$ cat src/rtl/mont_redc17.sv
// Bit-serial Montgomery reduction: res = t * 2^-W mod n for odd n and t < n * 2^W.
// One operand pair is in flight at a time; the result is held until the consumer takes it.
module mont_redc17 #(
  parameter int unsigned W = 17
) (
  input  logic           clk,
  input  logic           rst,
  input  logic           in_valid,
  output logic           in_ready,
  input  logic [2*W-1:0] t,
  input  logic [W-1:0]   n,
  output logic           out_valid,
  input  logic           out_ready,
  output logic [W-1:0]   res,
  output logic           err
);

  localparam int unsigned AW = 2 * W + 1;
  localparam int unsigned CW = (W > 1) ? $clog2(W) : 1;

  typedef enum logic [1:0] {
    IDLE = 2'd0,
    RUN  = 2'd1,
    FIX  = 2'd2,
    DONE = 2'd3
  } state_e;

  state_e          state_q, state_d;
  logic [AW-1:0]   acc_q, acc_d;
  logic [CW-1:0]   cnt_q, cnt_d;
  logic [W-1:0]    n_q, n_d;
  logic [W-1:0]    res_q, res_d;
  logic            err_q, err_d;
  logic            out_valid_q, out_valid_d;
  logic [AW-1:0]   sum_c;
  logic            ok_c;

  // Accumulator plus n when odd; the extra top bit absorbs the carry
  assign sum_c = acc_q + (acc_q[0] ? AW'(n_q) : AW'(0));

  // Preconditions: odd modulus and upper half of t below n (t < n * 2^W)
  assign ok_c = n[0] && (t[2*W-1:W] < n);

  assign in_ready  = (state_q == IDLE);
  assign out_valid = out_valid_q;
  assign res       = res_q;
  assign err       = err_q;

  // State and datapath registers
  always_ff @(posedge clk or posedge rst) begin
    if (rst) begin
      state_q     <= IDLE;
      acc_q       <= '0;
      cnt_q       <= '0;
      n_q         <= '0;
      res_q       <= '0;
      err_q       <= 1'b0;
      out_valid_q <= 1'b0;
    end else begin
      state_q     <= state_d;
      acc_q       <= acc_d;
      cnt_q       <= cnt_d;
      n_q         <= n_d;
      res_q       <= res_d;
      err_q       <= err_d;
      out_valid_q <= out_valid_d;
    end
  end

  // Next-state and datapath update
  always_comb begin
    state_d     = state_q;
    acc_d       = acc_q;
    cnt_d       = cnt_q;
    n_d         = n_q;
    res_d       = res_q;
    err_d       = err_q;
    out_valid_d = out_valid_q;
    unique case (state_q)
      IDLE: begin
        if (in_valid) begin
          n_d = n;
          if (ok_c) begin
            acc_d   = AW'(t);
            cnt_d   = '0;
            state_d = RUN;
          end else begin
            res_d       = '0;
            err_d       = 1'b1;
            out_valid_d = 1'b1;
            state_d     = DONE;
          end
        end
      end
      RUN: begin
        acc_d = sum_c >> 1;
        cnt_d = cnt_q + CW'(1);
        if (cnt_q == CW'(W - 1)) begin
          state_d = FIX;
        end
      end
      FIX: begin
        // acc < 2n here, so a single conditional subtract fully reduces it
        if (acc_q >= AW'(n_q)) begin
          res_d = W'(acc_q - AW'(n_q));
        end else begin
          res_d = acc_q[W-1:0];
        end
        err_d       = 1'b0;
        out_valid_d = 1'b1;
        state_d     = DONE;
      end
      DONE: begin
        if (out_ready) begin
          out_valid_d = 1'b0;
          state_d     = IDLE;
        end
      end
      default: begin
        state_d = IDLE;
      end
    endcase
  end

endmodule
$ cat config.mk
export PLATFORM = asap7
export DESIGN_NAME = mont_redc17
export DESIGN_NICKNAME = d
export VERILOG_FILES = /design/src/rtl/mont_redc17.sv
export SDC_FILE = /design/constraint.sdc
export NUM_CORES = 1
export LEC_CHECK = 0
export ABC_AREA = 0
export BUFFER_PORTS_ARGS = -buffer_cell BUFx2_ASAP7_75t_R
export CORE_MARGIN = 1
export CORE_UTILIZATION = 45
export CORNER = WC
export CTS_BUF_LIST = BUFx2_ASAP7_75t_R
export CTS_CLUSTER_SIZE = 20
export DETAILED_ROUTE_END_ITERATION = 8
export PLACE_DENSITY = 0.65
export SETUP_SLACK_MARGIN = 15.0
export SLEW_MARGIN = 30
export SYNTH_ARGS = -nofsm -noshare
export SYNTH_HDL_FRONTEND = slang
export SYNTH_SLANG_ARGS = --single-unit
$ cat constraint.sdc
# times in ps, capacitances in fF
create_clock -name clk -period 1030 [get_ports clk]
set_clock_uncertainty 5 [all_clocks]
set_input_delay 206 -clock clk [delete_from_list [all_inputs] [get_ports clk]]
set_output_delay 206 -clock clk [all_outputs]
set_load 2 [all_outputs]
Word level (Yosys, flattened, before mapping) --
Index checks and enable logic that the tools add are counted.
Operators by class: add/subtract/negate cells 3, order comparisons 2, eq/ne operators 9, multiplexer cells 21, reductions and logical operators 10
Operators by type and width (count):
- 35-bit two-way mux | 2
- 35-bit case mux with 2 select lines | 1
- 17-bit two-way mux | 4
- 35-bit by 17-bit adder with 35-bit output | 1
- 35-bit by 17-bit >= comparator with 1-bit output | 1
- 17-bit case mux with 2 select lines | 1
- 17-bit < comparator | 1
- 17-bit subtractor | 1
- 5-bit two-way mux | 2
- 5-bit case mux with 2 select lines | 1
- 3-bit AND reduction | 3
- 2-bit two-way mux | 4
- 2-bit inequality test (second input constant) | 4
- 2-bit case mux with 4 select lines | 1
- 5-bit by 1-bit adder with 5-bit output (second input constant) | 1
- 5-bit == test (second input constant) | 1
- 2-bit == test (second input constant) | 2
- 4-bit AND reduction | 1
- 2-bit nonzero test | 2
- 1-bit two-way mux | 3
- 1-bit case mux with 3 select lines | 1
- 3-bit nonzero test | 1
- 2-bit by 1-bit == test with 1-bit output (second input constant) | 1
- 2-bit logical NOT | 1
- other kinds (4) | 4
Storage, ports and cells: register bits 78, input bits 55, output and inout bits 20, logic and storage cells 52

Logic depth before layout (Yosys ltp) --
Gate-level depths: netlist (run 1).
word-level depth 5, depth in mapped cells 18, depth with buffers taken out 13

Worst setup path before layout (run 1) --
OpenSTA, ideal clock, no wires.
path kind reg-to-reg, start point reg acc_q[0], end point reg res_q[14] (netlist: res[14]), setup time 33.3 ps, arrival 876.9 ps, required time 991.7 ps, path slack 114.9 ps, cell stages (with the launch flop) 19, path buffers 6, period minus slack after synthesis 915.1 ps, cells stage by stage DFFASRHQNx1 > BUFx3 > BUFx2 > BUFx3 > BUFx2 > BUFx2 > AND2x2 > FAx1 > AO21x1 > AO221x1 > AO21x1 > OA211x2 > OR3x1 > MAJx2 > MAJx2 > XNOR2x2 > AO21x1 > AO32x1 > BUFx2
On the way: cells in the longest elaborated chain, start to end 3, elaborated cells between the ends (all ways) 4, classes of those cells add/sub (1); order compare (1); mux (2)
Ends and longest elaborated chain:
- from (decl) | line 29 | logic [AW-1:0] acc_q, acc_d;
- from (signal assigned) | line 53 | acc_q <= '0;
- from (signal assigned) | line 61 | acc_q <= acc_d;
- 35-bit by 17-bit >= comparator with 1-bit output / 17-bit subtractor (equally long branches) | line 104, 105
- 17-bit two-way mux * | line 104 | if (acc_q >= AW'(n_q)) begin
- 17-bit case mux with 2 select lines * | line 79 | unique case (state_q)
- to (signal assigned) | line 64 | res_q <= res_d;
- to (decl) | line 32 | logic [W-1:0] res_q, res_d;
Every way passes the cells marked *; elsewhere a longest branch is shown, timed or not. A chain may end at the register's enable or synchronous reset.

Worst setup path after layout (run 1) --
start point reg n_q[12], end point reg res_q[8] (netlist: res[8])
On the way: cells in the longest elaborated chain, start to end 3
Ends and longest elaborated chain:
- from (decl) | line 31 | logic [W-1:0] n_q, n_d;
- from (signal assigned) | line 63 | n_q <= n_d;
- 35-bit by 17-bit >= comparator with 1-bit output | line 104
- 17-bit two-way mux | line 104
- 17-bit case mux with 2 select lines | line 79
No other way between the ends.

==> results.py, run 1 <==
metrics = {
    "run_status": {
        "status": "finished clean",
    },
    "setup_path": {
        "cp_slowest_cell": "DFFASRHQNx1",
        "cp-endpoint": "res[8]",
        "crit_path_start_kind": "flip-flop",
        "regToRegSetupSlack_ps": 184,
        "cp_data_required_time_ps": 1132,
        "rr_endpoint": "res[8]",
        "critical_path_arrival_ps": 948,
        "path_class": "flip-flop to flip-flop",
        "r2r_start": "n_q[12]",
        "r2r_cells": 11,
        "slowest_delay_ps": 140,
        "cp_cell_sequence": "INVx1, AND2x2, OR4x1, OR4x1, AOI211x1, AOI211x1, OR4x1, NAND2x1, AND2x2, XNOR2x2, AO32x1",
        "cp-startpoint": "n_q[12]",
        "worstSetupEndpointType": "flip-flop",
        "crit_top_cell": "OR4x1",
        "path_max_fanout": 11,
    },
    "detailed_routing": {
        "wl_m2_um": 975,
        "drt_wl_total_um": 2420,
        "route.detailed.drc": 0,
        "drt-wirelength-per-cell_um": 2.31,
        "m3WireLength_um": 1190,
        "drtPass1Iterations": 4,
        "antenna_left": 0,
        "viasPerCell": 7.46,
        "dr.max_layer_used": "M5",
        "wl_m4_um": 226,
        "first_iter_violations": 153,
        "vias": 7830,
    },
    "placed_design": {
        "portBuffers": 74,
        "place_ws_ps": 139,
        "hpwl_um": 1840,
        "gp_congestion": 0.577,
        "dpl_cell_area_sq_um": 113,
        "dp.cells": 1030,
    },
    "sta": {
        "min_period_over_period": 0.821,
        "worst_pin_slew_ps": 196,
        "timing.setup.tns_ps": 0,
        "hold_slack_ps": 78.9,
        "finalSetupViolCount": 0,
        "timing.fmax_mhz": 1180,
        "slew_viol_final": 0,
        "rsz0062_at_grt": "no",
        "hold_viol_final": 0,
        "slew_headroom": 0.388,
        "period_minus_slack_ps": 846,
        "layout_setup_ws_ps": 184,
    },
    "clocking": {
        "postCtsSetupBuffers": 0,
        "clockBufferDepth": 2,
        "cts_resized": 0,
        "cts_hold_buf": 0,
        "cts_tree": "built",
        "htreeDepth": 3,
        "clk_latency_ps": 112,
        "clock_sinks": 77,
        "path_clk_slew_ps": 81,
        "root_buffer": "BUFx2",
        "numCtsBuffers": 9,
    },
    "finish": {
        "nets": 989,
        "num_antenna_cells": 0,
        "drive_gt1_frac": 0.380,
        "fin_cells": 1050,
        "area_growth_pct": 8.48,
        "fin_area_sq_um": 116,
        "fin_util": 0.499,
    },
    "power_and_ir_drop": {
        "power_density_nw_per_um2": 6830,
        "irDropWorstVdd_uv": 2870,
        "report.power.total_uw": 789,
        "leakagePower_nw": 1050,
    },
    "floorplanning": {
        "die_height_um": 17.4,
        "rows": 56,
        "die_w_um": 17.4,
        "io_pins": 75,
        "core_area_sq_um": 232,
        "start_util": 0.460,
        "die-area_sq_um": 302,
    },
    "yosys": {
        "async_flop_share": 1.00,
        "ys_seq_elements": 77,
        "ys_types": 43,
        "synth_ff_type": "DFFASRHQNx1",
        "seq_area_frac_synth": 0.274,
        "syn-mean-instance-area_sq_um": 0.126,
        "syn_area_sq_um": 107,
        "synth_warnings": 1,
        "netlist_instances": 848,
    },
    "min_path": {
        "min_path_type": "flip-flop to flip-flop",
    },
    "grt": {
        "grt.total_usage": 0.0974,
        "grt_pass1_wl_um": 3740,
        "grt_pass1_vias": 6913,
        "grt_max_degree": 51,
        "grt_overflow": 0,
    },
    "run": {
        "max-cap-violations": 0,
    },
}
-- how the worst min path moves through the flow --
stage	depth (start not counted)	end	start	slack, ps
2_1_floorplan	1	err	err	74
3_3_place_gp	1	err	err	84
3_5_place_dp	1	err	err	83
4_1_cts	1	err	err	81
5_1_grt	1	err	err	83
6_report	1	err	err	79
-- worst max-delay path: cells and delay by family (launching register included) --
| kind | cells | cell delay (ps) |
|---|---|---|
| XOR/XNOR | 1 | 54 |
| buffers and inverters | 1 | 53 |
| AND/OR/NAND/NOR | 6 | 487 |
| AO/OA/AOI/OAI | 3 | 102 |
| flip-flops | 1 | 140 |
-- registers in the layout, summed over array words and instances (netlist names) --
signal / count
res: 17
acc_q: 34
out_valid: 1
n_q: 17
err: 1
cnt_q: 5
state_q: 2
-- report_power, final --
group	switching [mW]	internal (mW)
logic	0.248	0.320
registers	0.0569	0.121
clock network	0.0304	0.0114
-- logic make-up (layout without fill, tap and decap cells) --
| group | Yosys count | in the layout | synth area share |
|---|---|---|---|
| AOI/OAI and AO/OA | 266 | 266 | 0.275 |
| other | 1 | 77 | 0.000410 |
| and+or+nand+nor | 210 | 210 | 0.184 |
| DFF | 77 | 77 | 0.274 |
| xor gates and xnor gates | 88 | 88 | 0.133 |
| buffers and inverters | 180 | 194 | 0.101 |
| adders and majority gates | 26 | 26 | 0.0327 |
-- cell usage in the layout (no fill, tap or decap), drive strengths merged, types with 24 or more instances in the layout --
| cell | synthesis | layout |
|---|---|---|
| OR3 | 24 | 24 |
| BUF | 88 | 95 |
| OA211 | 36 | 36 |
| DFFASRHQN | 77 | 77 |
| MAJ | 25 | 25 |
| AND2 | 35 | 35 |
| OA21 | 42 | 42 |
| XNOR2 | 72 | 72 |
| AO21 | 85 | 85 |
| NAND2 | 62 | 62 |
| NOR2 | 29 | 29 |
| TIEHI | 1 | 77 |
| INV | 92 | 96 |
-- cell usage after synthesis, types with 2 or more instances --
library cell  number  area (sq um)
AO22x1            20          2.62
INVx1             91          3.98
OR5x1              5         0.583
AO32x1            20          2.33
OR3x1             24          2.10
OR4x1              8         0.816
AOI21x1           19          2.22
OR2x2             18          1.57
BUFx3              5         0.437
OAI22x1            4         0.583
BUFx2             79          5.76
DFFASRHQNx1       77          29.2
AO21x1            84          7.35
AND3x1            10         0.875
AND4x1             7         0.714
NOR2x1            29          2.54
NAND2x1           61          5.34
NOR3x1             2         0.321
OA21x2            42          4.29
NAND3x1            7          1.12
AND2x2            34          2.97
BUFx6f             3         0.437
XOR2x2            16          2.57
AO221x1            7          1.02
OAI21x1           15          1.75
AOI211x1           3         0.525
XNOR2x2           71          11.4
OA22x2             5         0.729
AND5x1             3         0.350
AOI22x1            7          1.02
MAJx2             25          3.28
OA211x2           36          4.20
-- per-layer routing --
metal / vias up / GRT usage
M1: 2978 / -
M2: 4384 / 0.241
M3: 427 / 0.193
M4: 41 / 0.0263
M5: 0 / 0.0141
M6: 0 / 0
M7: - / 0
-- final cells by class --
type / instances / area [sq um]
Fill cell: 1279 / 116
Multi-Input combinational cell: 590 / 66.5
Sequential cell: 77 / 29.2
Timing Repair Buffer: 86 / 7.10
Inverter: 92 / 4.07
Tie cell: 77 / 3.37
Tap cell: 112 / 3.27
Clock inverter: 7 / 1.41
Clock buffer: 9 / 0.656
Power figures use the tool's default switching activity.
==> run 2, diff against run 1 <==
==> constraint.sdc (replaced) <==
# times in ps, capacitances in fF
create_clock -name clk -period 865 [get_ports clk]
set_clock_uncertainty 5 [all_clocks]
set_input_delay 173 -clock clk [delete_from_list [all_inputs] [get_ports clk]]
set_output_delay 173 -clock clk [all_outputs]
set_load 2 [all_outputs]
==> results.py, run 2 (synthesized netlist as in run 1, its figures left out) <==
metrics = {
    "placed_design": {
        "portBuffers": 74,
        "gp_congestion": 0.571,
        "dpl_cell_area_sq_um": 114,
        "hpwl_um": 1960,
        "place_ws_ps": 59.8,
    },
    "floorplanning": {
        "die_w_um": 17.4,
        "die_height_um": 17.4,
        "start_util": 0.460,
        "io_pins": 75,
        "die-area_sq_um": 302,
        "rows": 56,
        "core_area_sq_um": 232,
    },
    "finish": {
        "num_antenna_cells": 0,
        "largest_reg_flops": 34,
        "final_cell_mix": "BUFx2, INVx1, AO21x1, DFFASRHQNx1, TIEHIx1",
        "final_common_cell": "BUFx2",
        "fin_area_sq_um": 115,
        "nFillCells": 1312,
        "fin_util": 0.496,
        "drive_gt1_frac": 0.388,
        "top_register": "acc_q",
        "final-seq-area_sq_um": 29.2,
        "multi_input_area_sq_um": 66.5,
        "area_growth_pct": 7.98,
        "nets": 1003,
    },
    "grt": {
        "grt_overflow": 0,
        "grt_pass1_wl_um": 3860,
        "grt_pass1_vias": 7124,
        "grt.total_usage": 0.101,
        "grt_max_degree": 42,
    },
    "detailed_routing": {
        "viasPerCell": 7.55,
        "antenna_left": 0,
        "wl_m4_um": 195,
        "drtPass1Iterations": 4,
        "vias": 8025,
        "dr.max_layer_used": "M5",
        "first_iter_violations": 175,
        "route.detailed.drc": 0,
        "m3WireLength_um": 1230,
        "drt-wirelength-per-cell_um": 2.37,
        "wl_m2_um": 1040,
        "drt_wl_total_um": 2510,
    },
    "clocking": {
        "cts_tree": "built",
        "htreeDepth": 3,
        "cts_resized": 0,
        "path_clk_slew_ps": 66,
        "postCtsSetupBuffers": 0,
        "clk_latency_ps": 106,
        "clock_sinks": 77,
        "numCtsBuffers": 9,
        "cts_hold_buf": 0,
        "root_buffer": "BUFx2",
        "clockBufferDepth": 2,
    },
    "sta": {
        "timing.fmax_mhz": 1270,
        "slew_viol_final": 0,
        "layout_setup_ws_ps": 75.4,
        "hold_viol_final": 0,
        "min_period_over_period": 0.913,
        "finalSetupViolCount": 0,
        "slew_headroom": 0.360,
        "period_minus_slack_ps": 790,
        "rsz0062_at_grt": "no",
        "worst_pin_slew_ps": 205,
        "timing.setup.tns_ps": 0,
    },
    "setup_path": {
        "crit_path_start_kind": "flip-flop",
        "worstSetupEndpointType": "flip-flop",
        "path_class": "flip-flop to flip-flop",
        "critical_path_arrival_ps": 861,
        "path_max_fanout": 9,
        "cp_data_required_time_ps": 937,
    },
    "run": {
        "max-cap-violations": 0,
    },
    "power_and_ir_drop": {
        "power_density_nw_per_um2": 8180,
        "leakagePower_nw": 1040,
        "report.power.total_uw": 942,
        "irDropWorstVdd_uv": 2320,
    },
    "min_path": {
        "min_path_type": "flip-flop to flip-flop",
    },
    "run_status": {
        "status": "finished clean",
    },
}
## run 2: cell type report
class / instances / area share
Tap cell: 112 / 0.0284
Timing Repair Buffer: 100 / 0.0651
Clock buffer: 9 / 0.00570
Inverter: 92 / 0.0354
Tie cell: 77 / 0.0293
Clock inverter: 6 / 0.00418
Multi-Input combinational cell: 590 / 0.578
Sequential cell: 77 / 0.254
## run 2: worst max-delay path: stages (launching register included)
cell and delay, ps:
DFFASRHQNx1 138, INVx1 50, AND2x2 49, OR4x1 73, OR4x1 65, AOI211x1 25, AOI211x1 28, OR4x1 105
NAND2x1 92, BUFx2 65, AO21x1 31, AO32x1 35
## run 2: power breakdown
group          switching [mW]  leakage (nW)  total [mW]  internal (mW)
Clock                  0.0322          15.9      0.0431         0.0109
Sequential             0.0562           189       0.200          0.144
Combinational           0.314           836       0.698          0.383
Total                   0.402          1040       0.942          0.538
## run 2: worst paths after layout
kind,start,end,slack [ps],cells past startpoint
min,err,err,79,1
max in group asynchronous,rst,n_q[10],564,3
max,n_q[12],res[9],75,11
min in group asynchronous,rst,state_q[1],94,2
min reg2reg,err,err,79,1
max reg2reg,n_q[12],res[9],75,11
## run 2: metal layers
| layer | global-route usage | vias up |
|---|---|---|
| M2 | 0.252 | 4559 |
| M4 | 0.0192 | 42 |
| M1 | - | 3005 |
| M6 | 0 | 0 |
| M3 | 0.198 | 419 |
| M5 | 0.0212 | 0 |
| M7 | 0 | - |
## run 2: metrics by stage
stage               std cells  hold slack (ps)
floorplan                 924             74.5
CTS                      1063             78.3
detailed placement       1048             80.3
global route             1063             75.0
global placement         1048             78.4
finish                   1063             78.8
==> run 3, diff against run 2 <==
--- a/config.mk
+++ b/config.mk
@@ -8,12 +8,12 @@
 export ABC_AREA = 0
 export BUFFER_PORTS_ARGS = -buffer_cell BUFx2_ASAP7_75t_R
 export CORE_MARGIN = 1
-export CORE_UTILIZATION = 45
+export CORE_UTILIZATION = 50
 export CORNER = WC
 export CTS_BUF_LIST = BUFx2_ASAP7_75t_R
 export CTS_CLUSTER_SIZE = 20
 export DETAILED_ROUTE_END_ITERATION = 8
-export PLACE_DENSITY = 0.65
+export PLACE_DENSITY = 0.71
 export SETUP_SLACK_MARGIN = 15.0
 export SLEW_MARGIN = 30
 export SYNTH_ARGS = -nofsm -noshare
==> results.py, run 3 (synthesized netlist as in run 1, its figures left out) <==
metrics = {
    "run_status": {
        "status": "finished clean",
    },
    "grt": {
        "grt.total_usage": 0.104,
        "grt_pass1_wl_um": 3760,
        "grt_pass1_vias": 7210,
        "grt_overflow": 0,
        "grt_max_degree": 47,
    },
    "detailed_routing": {
        "wl_m2_um": 938,
        "viasPerCell": 7.59,
        "first_iter_violations": 214,
        "wl_m4_um": 237,
        "antenna_left": 0,
        "route.detailed.drc": 0,
        "drt_wl_total_um": 2390,
        "drt-wirelength-per-cell_um": 2.26,
        "vias": 8023,
        "drtPass1Iterations": 4,
        "m3WireLength_um": 1160,
    },
    "clocking": {
        "cts_tree": "built",
        "root_buffer": "BUFx2",
        "clockBufferDepth": 2,
        "cts_hold_buf": 0,
        "path_clk_slew_ps": 72,
        "postCtsSetupBuffers": 0,
        "clock_sinks": 77,
        "numCtsBuffers": 9,
        "htreeDepth": 3,
        "cts_resized": 0,
        "clk_latency_ps": 107,
    },
    "setup_path": {
        "r2r_cells": 11,
        "regToRegSetupSlack_ps": 77,
        "r2r_start": "n_q[12]",
        "crit_path_start_kind": "flip-flop",
        "worstSetupEndpointType": "flip-flop",
        "cp_data_required_time_ps": 938,
        "rr_endpoint": "res[9]",
        "path_max_fanout": 9,
        "path_class": "flip-flop to flip-flop",
        "critical_path_arrival_ps": 861,
    },
    "floorplanning": {
        "die_height_um": 16.6,
        "die_w_um": 16.6,
        "start_util": 0.513,
        "rows": 53,
        "io_pins": 75,
        "die-area_sq_um": 275,
        "core_area_sq_um": 208,
    },
    "sta": {
        "layout_setup_ws_ps": 77.1,
        "rsz0062_at_grt": "no",
        "min_period_over_period": 0.911,
        "timing.setup.tns_ps": 0,
        "slew_headroom": 0.375,
        "timing.fmax_mhz": 1270,
        "slew_viol_final": 0,
        "period_minus_slack_ps": 788,
        "hold_viol_final": 0,
        "finalSetupViolCount": 0,
        "worst_pin_slew_ps": 200,
    },
    "finish": {
        "fin_util": 0.556,
        "final_cell_mix": "BUFx2, INVx1, AO21x1, DFFASRHQNx1, TIEHIx1",
        "fin_cells": 1057,
        "final_common_cell": "BUFx2",
        "drive_gt1_frac": 0.388,
        "num_antenna_cells": 0,
        "largest_reg_flops": 34,
        "nets": 1002,
        "area_growth_pct": 8.39,
        "top_register": "acc_q",
    },
    "power_and_ir_drop": {
        "irDropWorstVdd_uv": 2320,
        "leakagePower_nw": 1050,
        "report.power.total_uw": 940,
        "power_density_nw_per_um2": 8140,
    },
    "placed_design": {
        "hpwl_um": 1870,
        "place_ws_ps": 60.7,
        "portBuffers": 74,
        "dp.cells": 1039,
        "gp_congestion": 0.578,
    },
    "min_path": {
        "worstHoldEndpoint": "err",
        "hp-start": "err",
        "hold_depth": 1,
        "min_path_type": "flip-flop to flip-flop",
    },
    "run": {
        "max-cap-violations": 0,
    },
}
[run 3: cell types whose count changed in the layout (fill, tap and decap cells not counted), sizes merged]
cell	change
INV	-1
CKINVDC	+1
[run 3: metal layers]
layer	vias up	GRT usage	share of wire
M5	0	0.0226	0.021
M4	46	0.0228	0.099
M3	483	0.206	0.49
M6	0	0	0
M7	-	0	0
M1	3004	-	-
M2	4490	0.257	0.39
[run 3: area by class of cell]
cell class,count,area [sq um]
fillers,1170,92.4
multi-input cells,590,66.5
flip-flops and latches,77,29.2
repair buffers,99,7.74
inverters,92,4.07
tie cells,77,3.37
well taps,106,3.09
clock inverters,6,0.773
clock buffers,10,0.729
[run 3: worst max path at each step]
stage | from | to | slack, ps
finish | n_q[12] | res[9] | 77
global route | n_q[12] | res[9] | 56
CTS | n_q[12] | res[9] | 82
detailed placement | n[4] | acc_q[3] | 61
global placement | n[4] | acc_q[3] | 75
floorplan | acc_q[0] | res[14] | 17
[run 3: report_power, final]
| group | internal [mW] | switching (mW) | leakage, nW |
|---|---|---|---|
| logic | 0.382 | 0.310 | 842 |
| clock network | 0.0126 | 0.0332 | 18.7 |
| registers | 0.144 | 0.0570 | 189 |
[run 3: metrics by stage]
stage               area, sq um  hold slack, ps
floorplan                   110            74.5
global placement            114            78.3
detailed placement          114            77.9
CTS                         115            75.5
global route                116            71.3
finish                      116            75.3
[run 3: worst max-delay path, stage by stage (launching register included)]
cell         delay [ps]
DFFASRHQNx1         141
INVx1                48
AND2x2               47
OR4x1                73
OR4x1                65
AOI211x1             26
AOI211x1             28
OR4x1               105
NAND2x1              90
BUFx2                64
AO21x1               30
AO32x1               35
